<file path="config.mk">
export PLATFORM = ihp-sg13g2
export DESIGN_NAME = ram_access_arbiter
export DESIGN_NICKNAME = d
export VERILOG_FILES = /design/src/rtl/ram_access_arbiter_pkg.sv /design/src/rtl/ram_access_arbiter_pick.sv /design/src/rtl/ram_access_arbiter.sv
export SDC_FILE = /design/constraint.sdc
export NUM_CORES = 1
export LEC_CHECK = 0
export ABC_AREA = 1
export BUFFER_PORTS_ARGS = -buffer_cell sg13g2_buf_1
export CAP_MARGIN = 10
export CORE_UTILIZATION = 40
export CTS_CLUSTER_SIZE = 6
export DETAILED_ROUTE_END_ITERATION = 8
export GPL_ROUTABILITY_DRIVEN = 1
export PLACE_DENSITY = 0.68
export SLEW_MARGIN = 20
export SYNTH_ARGS = -nofsm -noshare
export SYNTH_HDL_FRONTEND = slang
export SYNTH_SLANG_ARGS = --single-unit
export TNS_END_PERCENT = 30
</file>
<file path="constraint.sdc">
create_clock -name clk -period 1.2 [get_ports clk]
set_clock_uncertainty 0.2 [all_clocks]
set_input_delay 0 -clock clk [delete_from_list [all_inputs] [get_ports clk]]
set_output_delay 0 -clock clk [all_outputs]
set_load 0.05 [all_outputs]
</file>
<file path="src/rtl/ram_access_arbiter_pkg.sv">
// Shared encodings and default sizes for the RAM access arbiter
// and the RAM array clients that reuse them.
package ram_access_arbiter_pkg;

  localparam int DATA_W_DEF = 4;
  localparam int ADDR_W_DEF = 2;

  typedef enum logic [1:0] {
    IDLE   = 2'd0,
    ACCESS = 2'd1,
    DONE   = 2'd2
  } state_t;

endpackage

</file>
<file path="src/rtl/ram_access_arbiter_pick.sv">
// Two-way winner select: round-robin by default, fixed priority
// to requester 0 when RAM_ARB_FIXED_PRIORITY_EN is defined.
module rr_pick2 (
  input  logic req0,
  input  logic req1,
  input  logic ptr,
  output logic any,
  output logic win
);

  assign any = req0 | req1;

`ifdef RAM_ARB_FIXED_PRIORITY_EN
  logic unused_ptr;
  assign unused_ptr = ptr;

  always_comb win = ~req0;
`else
  always_comb begin
    win = 1'b0;
    unique case (1'b1)
      (req0 && req1):  win = ptr;
      (req1 && !req0): win = 1'b1;
      default:         win = 1'b0;
    endcase
  end
`endif

endmodule

</file>
<file path="src/rtl/ram_access_arbiter.sv">
// Two-requester arbiter/sequencer for a single-port word RAM.
// Optional RAM_ARB_FIXED_PRIORITY_EN: requester 0 always wins.
module ram_access_arbiter
  import ram_access_arbiter_pkg::*;
#(
  parameter int DATA_W = DATA_W_DEF,
  parameter int ADDR_W = ADDR_W_DEF
) (
  input  logic              clk,
  input  logic              clear,
  input  logic              req0,
  input  logic              req1,
  input  logic              we0,
  input  logic              we1,
  input  logic [ADDR_W-1:0] addr0,
  input  logic [ADDR_W-1:0] addr1,
  input  logic [DATA_W-1:0] wdata0,
  input  logic [DATA_W-1:0] wdata1,
  output logic              gnt0,
  output logic              gnt1,
  output logic              done0,
  output logic              done1,
  output logic [DATA_W-1:0] rdata0,
  output logic [DATA_W-1:0] rdata1,
  output logic              ram_rw,
  output logic              ram_sel,
  output logic [ADDR_W-1:0] ram_addr,
  output logic [DATA_W-1:0] ram_wdata,
  input  logic [DATA_W-1:0] ram_rdata
);

  state_t state;
  logic   ptr;
  logic   cmd_id;
  logic   any;
  logic   win;

  rr_pick2 u_pick (
    .req0 (req0),
    .req1 (req1),
    .ptr  (ptr),
    .any  (any),
    .win  (win)
  );

  always_ff @(posedge clk) begin
    if (!clear) begin
      state     <= IDLE;
      ptr       <= 1'b0;
      cmd_id    <= 1'b0;
      gnt0      <= 1'b0;
      gnt1      <= 1'b0;
      done0     <= 1'b0;
      done1     <= 1'b0;
      ram_rw    <= 1'b0;
      ram_sel   <= 1'b0;
      ram_addr  <= '0;
      ram_wdata <= '0;
      rdata0    <= '0;
      rdata1    <= '0;
    end else begin
      unique case (state)
        IDLE: begin
          // RAM outputs double as the latched command
          if (any) begin
            state     <= ACCESS;
            cmd_id    <= win;
            gnt0      <= ~win;
            gnt1      <= win;
            ram_sel   <= 1'b1;
            ram_rw    <= win ? we1 : we0;
            ram_addr  <= win ? addr1 : addr0;
            ram_wdata <= win ? wdata1 : wdata0;
          end
        end
        ACCESS: begin
          state     <= DONE;
          gnt0      <= 1'b0;
          gnt1      <= 1'b0;
          ram_sel   <= 1'b0;
          ram_rw    <= 1'b0;
          ram_addr  <= '0;
          ram_wdata <= '0;
          done0     <= ~cmd_id;
          done1     <= cmd_id;
          if (!ram_rw) begin
            if (cmd_id) rdata1 <= ram_rdata;
            else        rdata0 <= ram_rdata;
          end
        end
        DONE: begin
          state <= IDLE;
          done0 <= 1'b0;
          done1 <= 1'b0;
          ptr   <= ~cmd_id;
        end
        default: state <= IDLE;
      endcase
    end
  end

endmodule
</file>
# Word level (Yosys, flattened, before mapping)
# Index checks and enable logic that the tools add are counted.
[totals]
in_bits = 22
ff_bits = 24
elab_cells = 50
[op_classes]
reduce_logical = 10
eq_ne = 3
muxes = 20
bitwise_logic = 4
[ops]
columns = ["op", "count"]
rows = [
  ["$pmux 1 s2", 7],
  ["$mux 4", 2],
  ["$pmux 2 s2", 2],
  ["$pmux 4 s2", 1],
  ["$mux 2", 3],
  ["$reduce_and 3->1", 2],
  ["$mux 1", 5],
  ["$reduce_and 2->1", 2],
  ["$reduce_bool 2->1", 2],
  ["$not 1->1", 3],
  ["$eq 2x1->1 const B", 1],
  ["$eq 2x2->1 const B", 1],
  ["$logic_and 1x1->1", 2],
  ["$logic_not 2->1", 1],
  ["$ne 2x2->1 const B", 1],
  ["$logic_not 1->1", 1],
  ["$or 1x1->1", 1],
]

# Logic depth before layout (Yosys ltp)
# Gate-level depths: netlist (run 1).
[depth]
depth_word = 6
ltp_mapped = 8

# By module
# From an unflattened synthesis (run 1), not the netlist that was laid out.
[unflattened]
cells_unflattened = 137
area_unflattened_um2 = 2188.2
[by_module_without_submodules]
columns = ["module", "instances", "cells_each", "area_each_um2", "seq_area_each_um2"]
rows = [
  ["ram_access_arbiter", 1, 133, 2146.4, 1175.7],
  ["rr_pick2", 1, 4, 41.7, 0.0],
]

# Worst setup path after synthesis (run 1)
# No wires, ideal clock.
[synth_timing]
kind = "reg-to-reg"
start = "register ram_rw"
end = "register rdata0[3]"
setup_slack_ns = 0.220
t_required_ns = 0.876
synth_period_minus_slack_ns = 0.980
path_stages_with_launch = 6
arrival_time_ns = 0.657
setup_ns = 0.124
path_cell_list = "dfrbpq_1 -> inv_1 -> nand3_1 -> buf_4 -> o21ai_1 -> a21oi_1"
[synth_between]
elab_chain_len = 2
[synth_rtl]
columns = ["item", "line_no", "rtl"]
rows = [
  ["start: declaration", "ram_access_arbiter.sv:25", "output logic ram_rw,"],
  ["start signal: assignment", "ram_access_arbiter.sv:71", "ram_rw <= win ? we1 : we0;"],
  ["$not 1->1 (no source line)", "-", ""],
  ["$reduce_and 3->1 (no source line)", "-", ""],
  ["end signal: assignment", "ram_access_arbiter.sv:88", "else rdata0 <= ram_rdata;"],
  ["end: declaration", "ram_access_arbiter.sv:23", "output logic [DATA_W-1:0] rdata0,"],
]
# No other way between the ends.
# A chain may end at the register's enable or synchronous reset.

# Worst setup path after layout (run 1)
[layout_timing]
start = "input req1"
end = "register ram_addr[1]"
[layout_between]
elab_chain_len = 5
[layout_rtl]
columns = ["item", "line_no", "rtl"]
rows = [
  ["start: declaration", "ram_access_arbiter.sv:12", "input logic req1,"],
  ["$logic_and 1x1->1, on equally long branches", "ram_access_arbiter_pick.sv:23, ram_access_arbiter_pick.sv:22", ""],
  ["$pmux 1 s2", "ram_access_arbiter_pick.sv:21", "unique case (1'b1)"],
  ["$mux 2", "ram_access_arbiter.sv:72", "ram_addr <= win ? addr1 : addr0;"],
  ["$mux 2", "ram_access_arbiter.sv:65", "if (any) begin"],
  ["$pmux 2 s2", "ram_access_arbiter.sv:62", "unique case (state)"],
  ["end signal: assignment", "ram_access_arbiter.sv:72", ""],
  ["end: declaration", "ram_access_arbiter.sv:27", "output logic [ADDR_W-1:0] ram_addr,"],
]
# Parallel ways exist; a longest one is shown, timed or not. The select of a mux whose other input is x is not followed.

==> results of run 1 <==
## stage by stage
step	total power, mW	setup slack, ns	hold slack, ns	cell area (um^2)	util
3_3_place_gp	1.45	0.135	0.00925	2580	0.492
2_1_floorplan	1.40	0.220	-0.0625	2310	-
3_5_place_dp	1.46	0.0711	0.00504	2580	0.492
5_1_grt	1.88	0.0102	0.0569	2980	0.570
4_1_cts	1.81	0.0445	0.0232	2980	0.568
6_report	1.81	0.0953	0.0308	2980	0.570
## cell usage after synthesis
cell type / number
o21ai_1: 13
a21oi_1: 13
nor2b_1: 12
nor3_1: 1
a21oi_2: 1
dfrbpq_1: 24
nand3_1: 14
inv_1: 14
buf_4: 2
buf_1: 1
inv_2: 3
nand2_2: 3
a22oi_1: 1
nand2_1: 19
nor2_1: 9
buf_2: 1
buf_8: 1
tiehi: 1
inv_4: 2
nor2_2: 3
## state kept, by name, indices dropped and copies added (netlist names)
name and count:
done0 1, rdata0 4, ram_rw 1, ram_sel 1, ram_wdata 4, state 2
gnt0 1, ptr 1, gnt1 1, rdata1 4, ram_addr 2, cmd_id 1
done1 1
## power by group through the flow
stage          Sequential [mW]  Combinational (mW)  Clock (mW)
2_1_floorplan             1.27               0.124           0
4_1_cts                   1.18               0.310       0.326
3_3_place_gp              1.19               0.265           0
3_5_place_dp              1.19               0.271           0
6_report                  1.18               0.315       0.314
5_1_grt                   1.18               0.344       0.357
## layout by cell type, fill, tap and decap left out, drive strengths merged
| cell | count |
|---|---|
| nand2 | 22 |
| a21oi | 14 |
| dlygate4sd3 | 20 |
| dfrbpq | 24 |
| buf | 52 |
| o21ai | 13 |
| inv | 19 |
| tiehi | 24 |
| a22oi | 1 |
| nand3 | 14 |
| nor3 | 1 |
| nor2b | 12 |
| nor2 | 12 |
## repair_timing
action / in CTS / in global routing
setup buffers: 0 / 1
hold endpoints to repair: 24 / 0
hold buffers: 20 / 0
endpoints found under the setup margin: 0 / 2
## kinds of logic after synthesis
logic type	Yosys count	share of synthesized area
other	1	0.00338
flip-flops	24	0.548
buffers and inverters	24	0.0879
AND/OR/NAND/NOR	61	0.239
AO/OA/AOI/OAI	28	0.122
## critical path: cells and delay by family
| family | cells | cell delay, ns |
|---|---|---|
| buffers and inverters | 3 | 0.62 |
| AND/OR/NAND/NOR | 6 | 0.36 |
## cell type report
type / count / area [um^2] / area share
multi-input cells: 89 / 775 / 0.260
inverters: 19 / 120 / 0.0401
repair buffers: 67 / 668 / 0.224
tie cells: 24 / 174 / 0.0584
flip-flops and latches: 24 / 1180 / 0.394
clock buffers: 5 / 72.6 / 0.0243
## how the worst min path moves through the flow
stage,from,end,slack (ns),depth (start not counted)
2_1_floorplan,ram_rdata[0],rdata0[0],-0.06,2
3_3_place_gp,clear,ptr,0.009,3
3_5_place_dp,clear,ptr,0.005,3
4_1_cts,req0,gnt1,0.02,4
5_1_grt,req0,gnt1,0.06,4
6_report,req0,gnt1,0.03,4
## metal layers
metal	GRT usage	share of wire	routed length (um)	vias up
Metal1	-	-	-	617
Metal2	0.152	0.60	2670	489
Metal3	0.0758	0.39	1750	12
Metal4	0	0.0058	26	2
Metal5	0	0.0027	12	-
==> flow_metrics.tcl, run 1 <==
set metrics [dict create \
    cap_violations 0 \
    worstReg2RegStart "state[1]" \
    r2r_end "ram_addr[1]" \
    fmax_ghz 0.905 \
    leakage_nw 155 \
    tns_ns 0 \
    path_cells "dlygate4sd3_1 -> buf_1 -> nor2_2 -> nor2_2 -> buf_1 -> nand3_1 -> nand2_1 -> nor2b_1 -> nor2b_1" \
    path_clk_slew_ns 0.05 \
    die_y_um 108 \
    synthCells 138 \
    final_cells 228 \
    end_kind "register" \
    sequentialPowerShare 0.652 \
    drive_gt1_frac 0.0746 \
    power_density_nw_per_um2 606 \
    startpoint_type "input port" \
    antenna_found_initial 0 \
    num_vias 1120 \
    min_path_type "input port to register" \
    cp.required_ns 1.07 \
    postRouteAntennaNets 0 \
    cts_resized 0 \
    cts_tree "done" \
    cts-buffers-inserted 5 \
    status "finished, final reports clean" \
    drt_iter0_drc 54 \
    routabilityCongestion 0.507 \
    via_per_inst 4.91 \
    area_growth_pct 39.1 \
    nets 252 \
    grt_pass1_vias 1104 \
    worstSetupPathType "input port to register" \
    die_area_um2 11700 \
    yosys_warnings 1 \
    crit_path_max_incr_delay_ns 0.35 \
    die_width_um 108 \
    hold_viol_final 0 \
    ys_ff_latch 24 \
    nWellTaps 0 \
    synth.area.top_cells "dfrbpq_1 (55%), nand2_1 (6.4%), nand3_1 (5.9%), a21oi_1 (5.5%), o21ai_1 (5.5%)" \
    grt_max_degree 9 \
    globalRouteOverflowTotal 0 \
    setup_viol 0 \
    root_buffer "buf_4" \
    critPathCapture "ram_addr[1]" \
    period_share 0.921 \
    synth_top_area_frac 0.548 \
    num_rows 19 \
    crit_start "req1" \
    ys_seq_area_frac 0.548 \
    io_buffers 41 \
    p_switching_mw 0.387 \
    totalWireLength_mm 4.46 \
    clockPowerShare 0.174 \
    htreeDepth 2 \
    placed_cells 202 \
    first_pass_iters 4 \
    dp_hpwl_mm 3.31 \
    fin_crit_ns 1.10 \
    num_io_pins 42 \
    r2r_slack_ns 0.1 \
    clk_latency_ns 0.19 \
    rsz0062_at_grt "false" \
    r2r.worst_path.cells 8 \
    n_antenna_cell 0 \
    core_area_um2 5240 \
    cts.sinks 24 \
    synth_area_um2 2150 \
    switching_share 0.214 \
    critPathMaxFanout 7 \
    drcViolationCount 0 \
    crit_path_top_delay_cell "dlygate4sd3_1" \
    initial_core_util 0.410 \
    synth_top_area_cell "dfrbpq_1" \
    crit_arrival_ns 0.98 \
    tightestPinTransition_ns 0.232 \
    p_comb_frac 0.174 \
    n_fill_cell 299 \
    grt_pass1_wl_mm 6.98 \
    cts_buffer_depth 2 \
    internal_power_mw 1.42 \
    grtUsageTotal 0.0543 \
    wl_per_cell_um 19.6 \
    slew_headroom 0.907 \
    post_synth.cell_area_avg_um2 15.6 \
    drv_slew 0 \
    netlist-cell-type-count 20 \
    vdd_drop_max_uv 6250 \
    drv_fanout 0 \
]
No activity file was read; power rests on OpenSTA's default activity.
==> run 2: changes to the inputs <==
--- a/config.mk
+++ b/config.mk
@@ -5,7 +5,7 @@
 export SDC_FILE = /design/constraint.sdc
 export NUM_CORES = 1
 export LEC_CHECK = 0
-export ABC_AREA = 1
+export ABC_AREA = 0
 export BUFFER_PORTS_ARGS = -buffer_cell sg13g2_buf_1
 export CAP_MARGIN = 10
 export CORE_UTILIZATION = 40
==> run 2 against run 1 <==
  * Setup slack lost 0.048 ns
  * Design area shrank 0.36%
  * Sequential cell count stayed put
  * Register-to-register slack is essentially flat
  * Utilization increased by 4.6 points
==> flow_metrics.tcl, run 2 <==
set metrics [dict create \
    clockPowerShare 0.182 \
    power_density_nw_per_um2 585 \
    root_buffer "buf_4" \
    critPathMaxFanout 7 \
    sequentialPowerShare 0.667 \
    min_path_type "input port to register" \
    hold_viol_final 0 \
    clk_latency_ns 0.19 \
    initial_core_util 0.422 \
    drv_fanout 0 \
    status "finished, final reports clean" \
    fin_crit_ns 1.15 \
    finalPower_mw 1.74 \
    dr_wl_metal3_mm 1.85 \
    area_growth_pct 45.7 \
    antenna_found_initial 0 \
    rsz0062_at_grt "true" \
    wl_metal2_mm 2.29 \
    synth_top_area_cell "dfrbpq_1" \
    num_io_pins 42 \
    critical_path.most_common_cell "buf_1" \
    postRouteAntennaNets 0 \
    synth.most_common_cell "dfrbpq_1" \
    crit_path_max_incr_delay_ns 0.37 \
    period_share 0.961 \
    nets 237 \
    internal_power_mw 1.40 \
    path_cells "buf_1 -> dlygate4sd3_1 -> buf_1 -> nand2b_2 -> buf_1 -> and2_1 -> a21oi_1 -> o21ai_1" \
    ys_ff_latch 24 \
    vdd_drop_max_uv 6280 \
    dp_slack_ns 0.0581 \
    top_regs "ram_wdata: 4 flops, rdata0: 4 flops, rdata1: 4 flops" \
    htreeDepth 2 \
    num_rows 18 \
    netlist-cell-type-count 20 \
    via_per_inst 5.11 \
    worstSetupPathType "input port to register" \
    dp_hpwl_mm 3.24 \
    leakage_nw 134 \
    synth.area.top_cells "dfrbpq_1 (58%), a21oi_1 (9.3%), nand2b_1 (4.9%), nand2_1 (4.6%), nor2_1 (3.2%)" \
    n_antenna_cell 0 \
    ys_seq_area_frac 0.576 \
    die_y_um 106 \
    cts.sinks 24 \
    tightestPinTransition_ns 0.232 \
    post_synth.cell_area_avg_um2 17.4 \
    holdWs_ns 0.0290 \
    globalRouteOverflowTotal 0 \
    synth-main-ff-cell "dfrbpq_1" \
    cap_violations 0 \
    yosys_warnings 1 \
    synth_top_area_frac 0.576 \
    grtUsageTotal 0.0594 \
    top_layer_used "Metal4" \
    die_width_um 106 \
    synthCells 117 \
    drv_slew 0 \
    totalWireLength_mm 4.30 \
    grt_pass1_wl_mm 7.19 \
    crit_path_top_delay_cell "dlygate4sd3_1" \
    n_fill_cell 253 \
    metal4_wirelength_um 151 \
    nWellTaps 0 \
    drive_gt1_frac 0.0657 \
    grt_pass1_vias 1146 \
    drt_iter0_drc 51 \
    synth_common_cells "dfrbpq_1 (24), a21oi_1 (21), nand2_1 (13), nand2b_1 (11), nor2_1 (9)" \
    crit_arrival_ns 1.01 \
    startpoint_type "input port" \
    core_area_um2 4830 \
    num_vias 1088 \
    cts-buffers-inserted 5 \
    slew_headroom 0.907 \
    cp.required_ns 1.06 \
    path_buf_inv 4 \
    end_kind "register" \
    first_pass_iters 4 \
    path_clk_slew_ns 0.04 \
    final_cell_mix "buf_1 (48), tiehi (24), dfrbpq_1 (23)" \
    cpLargestDelayFamily "buffers and inverters" \
    grt_max_degree 9 \
    fmax_ghz 0.867 \
    die_area_um2 11300 \
    routabilityCongestion 0.560 \
    wl_per_cell_um 20.2 \
    fin_util 0.615 \
    cts_tree "done" \
    switching_share 0.195 \
    p_comb_frac 0.151 \
    drcViolationCount 0 \
    io_buffers 41 \
    synth_area_um2 2040 \
    layout_setup_ws_ns 0.0469 \
    setup_viol 0 \
    p_switching_mw 0.339 \
    cts_buffer_depth 2 \
    final_common_cell "buf_1" \
]
-- run 2: cell types whose count changed in the layout (fill, tap and decap cells not counted), moves of 4 or more --
cell / before / now
nand3_1: 14 / 7
a221oi_1: 0 / 4
inv_1: 14 / 7
nand2b_1: 0 / 11
a21oi_1: 13 / 21
and4_1: 0 / 4
o21ai_1: 13 / 4
nor2b_1: 12 / 0
nand2_1: 19 / 13
-- run 2: layout make-up --
type | instances | area, um^2 | area share
flip-flops and latches | 24 | 1180 | 0.396
inverters | 7 | 38.1 | 0.0128
multi-input cells | 82 | 787 | 0.265
tie cells | 24 | 174 | 0.0586
clock buffers | 5 | 72.6 | 0.0244
repair buffers | 71 | 724 | 0.243
-- run 2: per-layer routing --
metal / GRT usage / vias to the layer above
Metal1: - / 593
Metal5: 0 / -
Metal3: 0.0883 / 30
Metal2: 0.154 / 465
Metal4: 0.00347 / 0
-- run 2: repair_timing --
| action | CTS | global route |
|---|---|---|
| endpoints found under the hold margin | 21 | 0 |
| setup buffers | 0 | 3 |
| hold buffers | 21 | 0 |
| resized for setup | 0 | 2 |
| setup endpoints to repair | 0 | 13 |
-- run 2: final timing paths --
check	start	to	slack, ns	depth (start not counted)
hold reg to reg	ram_sel	ram_sel	0.10	2
hold / removal	req1	ram_addr[0]	0.03	5
setup / recovery	req0	ram_wdata[1]	0.05	8
setup reg to reg	state[0]	rdata0[0]	0.09	4
-- run 2: cells by family (layout without fill, tap and decap cells) --
logic type      after synthesis  in the layout  share of synthesized area
compound gates               29             29                      0.140
buf+inv                      10             83                     0.0347
flops                        24             24                      0.576
mux                           1              1                    0.00889
other cells                   1             24                    0.00356
simple gates                 52             52                      0.237
-- run 2: metrics by stage --
step / area, um^2 / setup TNS, ns / cells
global route: 2970 / -0.0675 / 213
finish: 2970 / 0 / 213
floorplan: 2210 / 0 / 140
CTS: 2930 / 0 / 210
detailed placement: 2520 / 0 / 184
global placement: 2520 / 0 / 184
-- run 2: tightest hold or removal path, delay by kind of cell --
| family | cells | cell delay, ns |
|---|---|---|
| buf+inv | 1 | 0.06 |
| simple gates | 2 | 0.16 |
| compound gates | 2 | 0.16 |
-- run 2: power by group through the flow --
stage	sequential [mW]	clock [mW]	combinational, mW
after floorplan	1.23	0	0.0906
final	1.16	0.317	0.262
after detailed placement	1.17	0	0.216
after global placement	1.17	0	0.212
after global routing	1.16	0.366	0.287
after CTS	1.16	0.334	0.257
